===== src/rtl/updown_mod_counter_pkg.sv =====
`default_nettype none
// ============================================================================
// Module   : cnt_pkg
// Purpose  : Shared direction type and load-clamp helper for the modulo counter.
// Revision : 1.0  initial release
// ============================================================================
package cnt_pkg;

  typedef enum logic {
    CNT_DOWN = 1'b0,
    CNT_UP   = 1'b1
  } cnt_dir_e;

  // Wide arithmetic so MODULUS == 2**WIDTH is representable for any WIDTH.
  function automatic logic [63:0] clamp_load(input logic [63:0] value,
                                             input logic [63:0] modulus);
    return (value >= modulus) ? (modulus - 64'd1) : value;
  endfunction

endpackage
`default_nettype wire


===== src/rtl/updown_mod_counter_if.sv =====
`default_nettype none
// ============================================================================
// Module   : updown_mod_counter_if
// Purpose  : Control and status bundle of the up/down modulo counter.
// Revision : 1.0  initial release
// ============================================================================
interface updown_mod_counter_if
  import cnt_pkg::*;
#(
  parameter int WIDTH = 8
) ();

  logic             enable;
  logic             clear;
  logic             load;
  logic [WIDTH-1:0] load_value;
  cnt_dir_e         up_dn;
  logic [WIDTH-1:0] q;
  logic             tc;
  logic             wrap;

  modport master (
    output enable, clear, load, load_value, up_dn,
    input  q, tc, wrap
  );

  modport slave (
    input  enable, clear, load, load_value, up_dn,
    output q, tc, wrap
  );

endinterface
`default_nettype wire


===== src/rtl/updown_mod_counter_toggle.sv =====
`default_nettype none
// ============================================================================
// Module   : toggle_cell
// Purpose  : Single T flip-flop, async active-low reset to 0.
// Revision : 1.0  initial release
// ============================================================================
module toggle_cell (
  input  wire logic clk,
  input  wire logic reset,
  input  wire logic i_t,
  output logic      o_q
);

  logic r_q;

  always_ff @(posedge clk or negedge reset) begin
    if (!reset) begin
      r_q <= 1'b0;
    end else begin
      r_q <= r_q ^ i_t;
    end
  end

  assign o_q = r_q;

endmodule
`default_nettype wire


===== src/rtl/updown_mod_counter.sv =====
`default_nettype none
// ============================================================================
// Module   : updown_mod_counter
// Purpose  : Up/down modulo counter on a toggle-cell chain with clear, load,
//            wrap/saturate mode, terminal count and wrap pulse.
// Revision : 1.0  initial release
// ============================================================================
module updown_mod_counter
  import cnt_pkg::*;
#(
  parameter int WIDTH    = 8,
  parameter int MODULUS  = 256,
  parameter bit SATURATE = 1'b0
) (
  input wire logic               clk,
  input wire logic               reset,
  updown_mod_counter_if.slave    bus
);

  localparam logic [WIDTH-1:0] c_q_max = WIDTH'(MODULUS - 1);
  localparam logic [WIDTH-1:0] c_one   = WIDTH'(1);

  if ((MODULUS < 2) || (64'(MODULUS) > (64'd1 << WIDTH))) begin : g_bad_modulus
    $error("updown_mod_counter: MODULUS must be in 2..2**WIDTH");
  end

  logic [WIDTH-1:0] w_q;
  logic [WIDTH-1:0] w_next_q;
  logic [WIDTH-1:0] w_carry;
  logic [WIDTH-1:0] w_t;
  logic [WIDTH-1:0] w_load_clamped;
  logic             w_up;
  logic             w_at_limit;
  logic             w_use_chain;
  logic             w_wrap_next;
  logic             r_wrap;

  assign w_up           = (bus.up_dn == CNT_UP);
  assign w_at_limit     = w_up ? (w_q == c_q_max) : (w_q == '0);
  assign w_load_clamped = WIDTH'(clamp_load(64'(bus.load_value), 64'(MODULUS)));

  always_comb begin
    w_next_q    = w_q;
    w_wrap_next = 1'b0;
    if (bus.clear) begin
      w_next_q = '0;
    end else if (bus.load) begin
      w_next_q = w_load_clamped;
    end else if (bus.enable) begin
      if (!w_at_limit) begin
        w_next_q = w_up ? (w_q + c_one) : (w_q - c_one);
      end else if (!SATURATE) begin
        w_next_q    = w_up ? '0 : c_q_max;
        w_wrap_next = 1'b1;
      end
    end
  end

  // Plain stepping rides the ripple-toggle chain; every other case forces
  // the cells straight to the target value.
  assign w_use_chain = bus.enable & ~bus.clear & ~bus.load & ~w_at_limit;

  assign w_carry[0] = 1'b1;
  for (genvar gi = 1; gi < WIDTH; gi++) begin : g_carry
    assign w_carry[gi] = w_carry[gi-1] & (w_up ? w_q[gi-1] : ~w_q[gi-1]);
  end

  assign w_t = w_use_chain ? w_carry : (w_q ^ w_next_q);

  for (genvar gb = 0; gb < WIDTH; gb++) begin : g_bit
    toggle_cell u_cell (
      .clk   (clk),
      .reset (reset),
      .i_t   (w_t[gb]),
      .o_q   (w_q[gb])
    );
  end

  always_ff @(posedge clk or negedge reset) begin
    if (!reset) begin
      r_wrap <= 1'b0;
    end else begin
      r_wrap <= w_wrap_next;
    end
  end

  assign bus.q    = w_q;
  assign bus.tc   = w_at_limit;
  assign bus.wrap = r_wrap;

endmodule
`default_nettype wire


===== src/flat_wrapper.sv =====
// flat-port wrapper written by rule: the top's interface ports become plain ports
module updown_mod_counter_flat import cnt_pkg::*;
#(
  parameter int WIDTH    = 8,
  parameter int MODULUS  = 256,
  parameter bit SATURATE = 1'b0
)
  (clk, reset, bus_enable, bus_clear, bus_load, bus_load_value, bus_up_dn, bus_q, bus_tc, bus_wrap);
  updown_mod_counter_if #(.WIDTH(WIDTH)) bus_i ();
  input wire logic clk;
  input wire logic reset;
  input wire logic [$bits(bus_i.enable)-1:0] bus_enable;
  input wire logic [$bits(bus_i.clear)-1:0] bus_clear;
  input wire logic [$bits(bus_i.load)-1:0] bus_load;
  input wire logic [$bits(bus_i.load_value)-1:0] bus_load_value;
  input wire logic [$bits(bus_i.up_dn)-1:0] bus_up_dn;
  output wire logic [$bits(bus_i.q)-1:0] bus_q;
  output wire logic [$bits(bus_i.tc)-1:0] bus_tc;
  output wire logic [$bits(bus_i.wrap)-1:0] bus_wrap;
  assign bus_i.enable = bus_enable;
  assign bus_i.clear = bus_clear;
  assign bus_i.load = bus_load;
  assign bus_i.load_value = bus_load_value;
  assign bus_i.up_dn = bus_up_dn;
  assign bus_q = bus_i.q;
  assign bus_tc = bus_i.tc;
  assign bus_wrap = bus_i.wrap;
  updown_mod_counter #(.WIDTH(WIDTH), .MODULUS(MODULUS), .SATURATE(SATURATE)) u_core (.clk(clk), .reset(reset), .bus(bus_i));
endmodule

===== config.mk =====
export PLATFORM = asap7
export DESIGN_NAME = updown_mod_counter_flat
export DESIGN_NICKNAME = d
export VERILOG_FILES = /design/src/rtl/updown_mod_counter_pkg.sv /design/src/rtl/updown_mod_counter_if.sv /design/src/rtl/updown_mod_counter_toggle.sv /design/src/rtl/updown_mod_counter.sv /design/src/flat_wrapper.sv
export SDC_FILE = /design/constraint.sdc
export NUM_CORES = 1
export LEC_CHECK = 0
export ABC_CLOCK_PERIOD_IN_PS = 395
export BUFFER_PORTS_ARGS = -buffer_cell BUFx3_ASAP7_75t_R
export CAP_MARGIN = 20
export CORE_MARGIN = 0.75
export CORE_UTILIZATION = 58
export CORNER = BC
export DETAILED_ROUTE_END_ITERATION = 7
export MAX_ROUTING_LAYER = M5
export PLACE_DENSITY = 0.87
export SYNTH_ARGS = -nofsm -noshare
export SYNTH_HDL_FRONTEND = slang
export SYNTH_HIERARCHICAL = 1
export SYNTH_MINIMUM_KEEP_SIZE = 0
export SYNTH_SLANG_ARGS = --single-unit

===== constraint.sdc =====
# times in ps, capacitances in fF
create_clock -name clk -period 395 [get_ports clk]
set_input_delay 79 -clock clk [delete_from_list [all_inputs] [get_ports clk]]
set_output_delay 79 -clock clk [all_outputs]
set_load 3 [all_outputs]

======== Yosys cells after proc, flatten, opt, wreduce, memory -nomap -nowiden ========
Cells that the tools add are included.
storage, ports and cells
  flip-flop bits (word level) ............. 9
  input port bits ......................... 14
operators by class
  muxes and demuxes ....................... 19
  equal/unequal tests ..................... 1
  bitwise logic cells ..................... 28
  reductions and logical operators ........ 1
  $add $sub $neg .......................... 2
operators by type and width
  operator                                                            count
  8-bit 2-to-1 mux                                                    7
  1-bit 2-to-1 mux                                                    12
  1-bit inverter                                                      10
  1-bit bitwise AND                                                   9
  8-bit by 1-bit adder with 8-bit output, second input constant       1
  8-bit equality test, second input constant                          1
  8-bit zero test                                                     1
  8-bit by 1-bit subtractor with 8-bit output, second input constant  1
  1-bit bitwise XOR                                                   8
  8-bit bitwise XOR                                                   1

======== Depth between registers and ports, before layout ========
Gate-level depths: netlist of run 1.
  word-level depth ........................ 10
  mapped depth ............................ 8
  depth with buffers taken out ............ 8

======== Cells and area by module ========
The synthesis of run 1 kept the hierarchy.
modules (own cells, without submodules)
  module              area an instance (um2)  cells an instance  instances
  updown_mod_counter  7.873                   80                 1
  toggle_cell         0.642                   4                  8

======== Worst setup path before layout of run 1 ========
Ideal clock, no wire load.
  path type ............................... reg2reg
  start point ............................. register u_core.g_bit[0].u_cell.r_q
  end point ............................... register u_core.g_bit[2].u_cell.r_q
  library setup time ...................... 15.3 ps
  setup slack ............................. 161.8 ps
  arrival time ............................ 217.9 ps
  stages on the path, launching flop included .. 9
  path buffers ............................ 0
  path through ............................ DFFASRHQNx1 INVx1 INVx1 FAx1 XNOR2x2 AO21x1 AO21x1 OA21x2 XNOR2x1
between the ends
  cells in the longest elaborated chain, start to end .. 9
  elaborated cells on any way between the ends .. 18
  those cells by class .................... add/sub (2); eq/ne (1); mux (8); bitwise (6); reduce/logical (1)
RTL lines
  element                                                              RTL line                                            RTL
  start: declaration                                                   updown_mod_counter_toggle.sv:14                     logic r_q;
  start signal: assignment                                             updown_mod_counter_toggle.sv:20                     r_q <= r_q ^ i_t;
  8-bit by 1-bit subtractor with 8-bit output (tied with other cells)  updown_mod_counter.sv:51                            w_next_q = w_up ? (w_q + c_one) : (w_q - c_one);
  8-bit 2-to-1 mux or 1-bit 2-to-1 mux (tied branches)                 updown_mod_counter.sv:51, updown_mod_counter.sv:39
  8-bit 2-to-1 mux                                                     updown_mod_counter.sv:50                            if (!w_at_limit) begin
  8-bit 2-to-1 mux                                                     updown_mod_counter.sv:49                            end else if (bus.enable) begin
  8-bit 2-to-1 mux                                                     updown_mod_counter.sv:47                            end else if (bus.load) begin
  8-bit 2-to-1 mux                                                     updown_mod_counter.sv:45                            if (bus.clear) begin
  8-bit bitwise XOR                                                    updown_mod_counter.sv:68                            assign w_t = w_use_chain ? w_carry : (w_q ^ w_next_q);
  8-bit 2-to-1 mux (*)                                                 updown_mod_counter.sv:68
  via u_core.w_t[2]                                                    updown_mod_counter.sv:30                            logic [WIDTH-1:0] w_t;
  1-bit bitwise XOR (*)                                                updown_mod_counter_toggle.sv:20
  end signal: assignment                                               updown_mod_counter_toggle.sv:20
  end: declaration                                                     updown_mod_counter_toggle.sv:14
The timed path passes the listed nets; every way through them passes the cells marked *.

======== Worst setup path in the final report of run 1 ========
  start point ............................. register u_core.g_bit[2].u_cell.r_q
  end point ............................... output bus_tc
between the ends
  cells in the longest elaborated chain, start to end .. 2
  elaborated cells on any way between the ends .. 3
  those cells by class .................... eq/ne (1); mux (1); reduce/logical (1)
RTL lines
  element                                                 RTL line                  RTL
  8-bit equality test or 8-bit zero test (tied branches)  updown_mod_counter.sv:39  assign w_at_limit = w_up ? (w_q == c_q_max) : (w_q == '0);
  1-bit 2-to-1 mux (*)                                    updown_mod_counter.sv:39
  end: declaration                                        flat_wrapper.sv:18        output wire logic [$bits(bus_i.tc)-1:0] bus_tc;
Mark *: on every way between the ends. The rest lies on a longest branch, timed or not.

==> results.tsv, run 1 <==
stage	metric	value	unit
status	status	completed	
timing	hold_viol	0	
power_and_ir_drop	cellPowerDensity	18600	mW/mm2
clocking	cts.hold.buffers_added	0	
worst_hold_path	min_path_cells	1	
floorplan	die_area	38.9	um2
placed_design	dp_hpwl	178	um
placed_design	gp_congestion	0.527	
synthesis	synthesis.area	13.0	um2
grt	grt_max_degree	14	
synthesis	yosysWarnings	41	
timing	rsz0062_at_grt	no	
synthesis	synth-adder-area-share	0.0157	
timing	finalSetupViolations	0	
grt	track_usage	0.113	
floorplan	coreArea	21.6	um2
route	first_iter_violations	8	
power_and_ir_drop	ir_worst_vdd	5890	uV
synthesis	synth_comb_area_leader	simple AND/OR/NAND/NOR gates	
clocking	clock_sinks	9	
clocking	ctsHtreeMaxLevel	1	
setup_path	end_kind	primary output	
timing	slew_headroom	0.769	
grt	grt_use_m2	0.184	
timing	skew	2.46	ps
timing	fmax	3.65	GHz
final_layout	diodes	0	
synthesis	synth-xor-area-share	0.120	
timing	drv_slew	0	
final_layout	layout_commonest_cell	BUFx3	
final_layout	layout.nets	151	
clocking	clk_latency	30	ps
setup_path	cp.required	316	ps
synthesis	syn_nets	127	
route	dr_wl_m3	116	um
grt	grt_busiest_layer	M2	
floorplan	die_w	6.24	um
grt	grt-ovfl-total	0	
clocking	path_clk_slew	15	ps
clocking	clock-root-buffer	BUFx2	
power_and_ir_drop	p_leak	8.47	nW
synthesis	async_reset_ff_frac	1.00	
grt	m3_usage	0.177	
timing	tightestPinTransition	74.0	ps
synthesis	syn_area_per_cell	0.116	um2
floorplan	ios	24	
setup_path	arrival	195	ps
floorplan	num_rows	17	
final_layout	ff_latch_area	3.41	um2
synthesis	ys_seq_area_frac	0.262	
clocking	cts_tree	done	
route	wl_m2	81	um
timing	tns	0	ps
synthesis	ys_ff_latch	9	
final_layout	area_growth	21.9	%
synthesis	yosys.area_share.simple	0.247	
synthesis	synth_cells	112	
synthesis	synth_compound_area_frac	0.217	
clocking	cts-buffers-inserted	3	
setup_path	cp-start-kind	flop	
floorplan	fp.dieH	6.24	um
final_layout	most-common-layout-cells	23 x BUFx3, 19 x INVx1, 9 x DFFASRHQNx1, 9 x TIEHIx1	
synthesis	yosysUniqueCellTypes	29	
route	drcViolationCount	0	
clocking	cts_setup_buffers	0	
grt	grt_use_m4	0.0187	
run	cap_violations	0	
synthesis	synthFlopType	DFFASRHQNx1	
final_layout	drive_above_1_share	0.326	
grt	grt_pass1_wl	397	um
final_layout	multi_input_area	7.80	um2
clocking	clk_path_buf_depth	2	
grt	grt_pass1_vias	979	
setup_path	worstSetupPathType	flop to primary output	
route	wire_per_inst	1.36	um
timing	fin_crit_sh	0.694	
route	first_pass_iters	3	
floorplan	initial_core_util	0.603	
route	final_antenna_net_count	0	
timing	post-route-min-period	274	ps
route	route.m4.wl	18	um
setup_path	reg2reg_depth	8	
route	wirelength	230	um
final_layout	fin_util	0.735	
final_layout	filler_cell_count	114	
clocking	cts-resized-gates	0	
placed_design	numPortBuffers	23	
route	via_count	982	
worst_hold_path	hp-class	flop to flop	
route	viasPerCell	5.81	
setup_path	cp_max_fo	9	
[synth_stat cells, types with 2 or more instances]
cell type    count  area share
AO22x1           2       0.020
OR3x1            4       0.027
AO21x1           8       0.054
AND3x1           5       0.034
AO221x1          3       0.034
AND2x2           5       0.034
XNOR2x1          8        0.11
TIEHIx1          9       0.030
AO32x1           2       0.018
OA21x2           5       0.039
DFFASRHQNx1      9        0.26
OAI21x1          4       0.036
BUFx6f           2       0.022
INVx2            2      0.0090
INVx1           19       0.064
NOR2x1           7       0.047
NOR3x1           2       0.025
AND4x1           5       0.039
[worst max-delay path, stage by stage, from the launching register on]
cell and delay [ps]:
DFFASRHQNx1 48, INVx1 32, AND4x1 36, AND3x1 19, AO21x2 14, BUFx3 15
[sequential cells by signal, summed over array words and instances, names as in the netlist]
name                     cells
u_core/g_bit.u_cell/o_q      8
u_core/bus.wrap              1
[report_power, final]
| part | internal [mW] | leakage [nW] | switching (mW) |
|---|---|---|---|
| Combinational | 0.0903 | 7.24 | 0.103 |
| Clock | 0.0134 | 0.174 | 0.0130 |
| Sequential | 0.0597 | 1.05 | 0.0153 |
| Total | 0.163 | 8.47 | 0.131 |
[area by class of cell]
type	count	area share
multi-input combinational	69	0.492
timing repair buffer	23	0.127
clock buffer	4	0.0184
sequential	9	0.215
tap	34	0.0626
inverter	21	0.0598
tie	9	0.0248
[metrics by stage]
step           std cells  power [mW]  setup slack [ps]  cell area, um2  hold WS, ps
3_3_place_gp         165       0.267               137            15.6         39.2
6_report             169       0.294               121            15.8         39.6
5_1_grt              169       0.308               114            15.8         41.0
2_1_floorplan        112       0.238               162            13.0         38.3
3_5_place_dp         165       0.268               136            15.6         39.6
4_1_cts              169       0.295               121            15.8         39.9
[path summary, 6_finish.rpt]
kind,slack (ps),endpoint,startpoint
setup / recovery,121,bus_tc,u_core/g_bit[2].u_cell/o_q$_DFF_PN0_
setup reg to reg,160,u_core/g_bit[2].u_cell/o_q$_DFF_PN0_,u_core/g_bit[0].u_cell/o_q$_DFF_PN0_
min in group asynchronous,42,u_core/g_bit[2].u_cell/o_q$_DFF_PN0_,reset
hold / removal,40,u_core/g_bit[6].u_cell/o_q$_DFF_PN0_,u_core/g_bit[6].u_cell/o_q$_DFF_PN0_
max in group asynchronous,339,u_core/g_bit[3].u_cell/o_q$_DFF_PN0_,reset
hold reg to reg,40,u_core/g_bit[6].u_cell/o_q$_DFF_PN0_,u_core/g_bit[6].u_cell/o_q$_DFF_PN0_
[kinds of logic (layout without fill, tap and decap cells)]
family,after synthesis,in the layout
compound gates,26,26
simple gates,33,33
flops,9,9
fa+ha+maj,1,1
buf+inv,25,48
other cells,9,9
xor+xnor,9,9
[layer usage]
layer / up-vias / share of wire
M7: - / 0
M3: 54 / 0.50
M6: 0 / 0
M2: 519 / 0.35
M5: 0 / 0.052
M1: 391 / -
M4: 18 / 0.078
Note: power is estimated with default switching activity, not from simulation.
==> run 2: changes to the inputs <==
Settings changed: ABC_CLOCK_PERIOD_IN_PS 395 to 250, CORE_ASPECT_RATIO set to 0.6, CORE_UTILIZATION 58 to 48, PLACE_DENSITY 0.87 to 0.77.
Clock period 395 ps to 250 ps, I/O delays scaled along.
==> results.tsv, run 2 (same netlist as run 1, synthesis figures left out) <==
stage	metric	value	unit
status	status	completed	
setup_path	cp-start-kind	flop	
route	drcViolationCount	0	
placed_design	dp_hpwl	200	um
floorplan	initial_core_util	0.514	
final_layout	area_growth	21.9	%
route	wl_m2	98	um
timing	skew	1.84	ps
clocking	cts-buffers-inserted	3	
floorplan	coreArea	25.3	um2
final_layout	diodes	0	
placed_design	placed_area	15.6	um2
setup_path	arrival	193	ps
final_layout	fin_area	15.8	um2
grt	grt-ovfl-total	0	
placed_design	numPortBuffers	23	
grt	grt_pass1_wl	418	um
route	dr_wl_m3	118	um
placed_design	post-place-cells	161	
setup_path	cp.required	200	ps
route	route.m4.wl	23	um
timing	drv_slew	0	
floorplan	die_area	45.5	um2
power_and_ir_drop	power.total	0.478	mW
clocking	ctsHtreeMaxLevel	1	
route	first_pass_iters	3	
timing	fin_crit_sh	0.972	
power_and_ir_drop	p_leak	8.60	nW
clocking	clk_path_buf_depth	2	
placed_design	gp_congestion	0.547	
final_layout	layout_commonest_cell	BUFx3	
floorplan	ios	24	
final_layout	stdcell_count	165	
power_and_ir_drop	cellPowerDensity	30200	mW/mm2
timing	hold_viol	0	
final_layout	drive_above_1_share	0.336	
route	first_iter_violations	17	
clocking	cts-resized-gates	0	
route	wirelength	252	um
timing	fmax	4.12	GHz
clocking	clock-root-buffer	BUFx2	
grt	track_usage	0.0992	
route	via_count	1022	
clocking	clk_latency	30	ps
floorplan	num_rows	14	
run	cap_violations	0	
clocking	cts.hold.buffers_added	0	
floorplan	die_w	8.22	um
floorplan	fp.dieH	5.53	um
setup_path	end_kind	primary output	
clocking	clock_sinks	9	
final_layout	filler_cell_count	151	
timing	slew_headroom	0.841	
worst_hold_path	hp-class	input pin to async pin	
grt	grt_pass1_vias	994	
timing	tns	0	ps
route	viasPerCell	6.19	
power_and_ir_drop	ir_worst_vdd	3820	uV
clocking	cts_tree	done	
timing	rsz0062_at_grt	no	
final_layout	most-common-layout-cells	25 x BUFx3, 19 x INVx1, 9 x DFFASRHQNx1, 9 x TIEHIx1	
timing	finalSetupViolations	0	
final_layout	largest_reg_flops	8	
route	final_antenna_net_count	0	
clocking	cts_setup_buffers	0	
setup_path	worstSetupPathType	flop to primary output	
route	wire_per_inst	1.53	um
setup_path	cp_max_fo	9	
clocking	path_clk_slew	14	ps
grt	grt_max_degree	14	
final_layout	layout.nets	153	
setup_path	reg2reg_slack	31	ps
timing	post-route-min-period	243	ps
timing	tightestPinTransition	51.0	ps
-- run 2: cell types whose count changed in the layout (fill, tap and decap cells not counted), sizes merged --
cell	previous run	this run
BUF	27	29
-- run 2: power by group --
group / internal (mW) / switching [mW] / total (mW)
Clock: 0.0212 / 0.0208 / 0.0420
Sequential: 0.0944 / 0.0242 / 0.119
Combinational: 0.150 / 0.167 / 0.318
-- run 2: final timing paths --
check | startpoint | endpoint | cells after the start
max | u_core/g_bit[3].u_cell/o_q$_DFF_PN0_ | bus_tc | 5
min | reset | u_core/g_bit[0].u_cell/o_q$_DFF_PN0_ | 1
max reg2reg | u_core/g_bit[0].u_cell/o_q$_DFF_PN0_ | u_core/g_bit[6].u_cell/o_q$_DFF_PN0_ | 8
min reg2reg | u_core/g_bit[3].u_cell/o_q$_DFF_PN0_ | u_core/g_bit[3].u_cell/o_q$_DFF_PN0_ | 1
max in group asynchronous | reset | u_core/g_bit[4].u_cell/o_q$_DFF_PN0_ | 1
min in group clk | u_core/g_bit[3].u_cell/o_q$_DFF_PN0_ | u_core/g_bit[3].u_cell/o_q$_DFF_PN0_ | 1
-- run 2: area by class of cell --
class	instances	area [um2]	area share
well taps	28	0.816	0.0515
inverters	21	0.948	0.0598
tie cells	9	0.394	0.0248
flip-flops and latches	9	3.41	0.215
multi-input cells	69	7.80	0.492
clock buffers	4	0.292	0.0184
repair buffers	25	2.19	0.138
-- run 2: per-layer routing --
| metal | GRT usage | share of wire |
|---|---|---|
| M7 | - | 0 |
| M6 | - | 0 |
| M5 | 0.0325 | 0.048 |
| M4 | 0.0247 | 0.091 |
| M3 | 0.150 | 0.47 |
| M2 | 0.166 | 0.39 |
-- run 2: through the flow --
stage	hold WS, ps	utilization	setup WS (ps)
after floorplan	33.1	-	16.8
after global placement	39.2	0.615	37.1
after global routing	12.3	0.626	0.698
after detailed placement	39.5	0.615	34.0
final	13.7	0.626	7.12
after CTS	14.0	0.626	7.43
-- run 2: critical path: stages (launching register included) --
cell and delay (ps):
DFFASRHQNx1 47, INVx1 26, OR4x1 39, NOR3x1 14
AO21x2 20, BUFx3 15
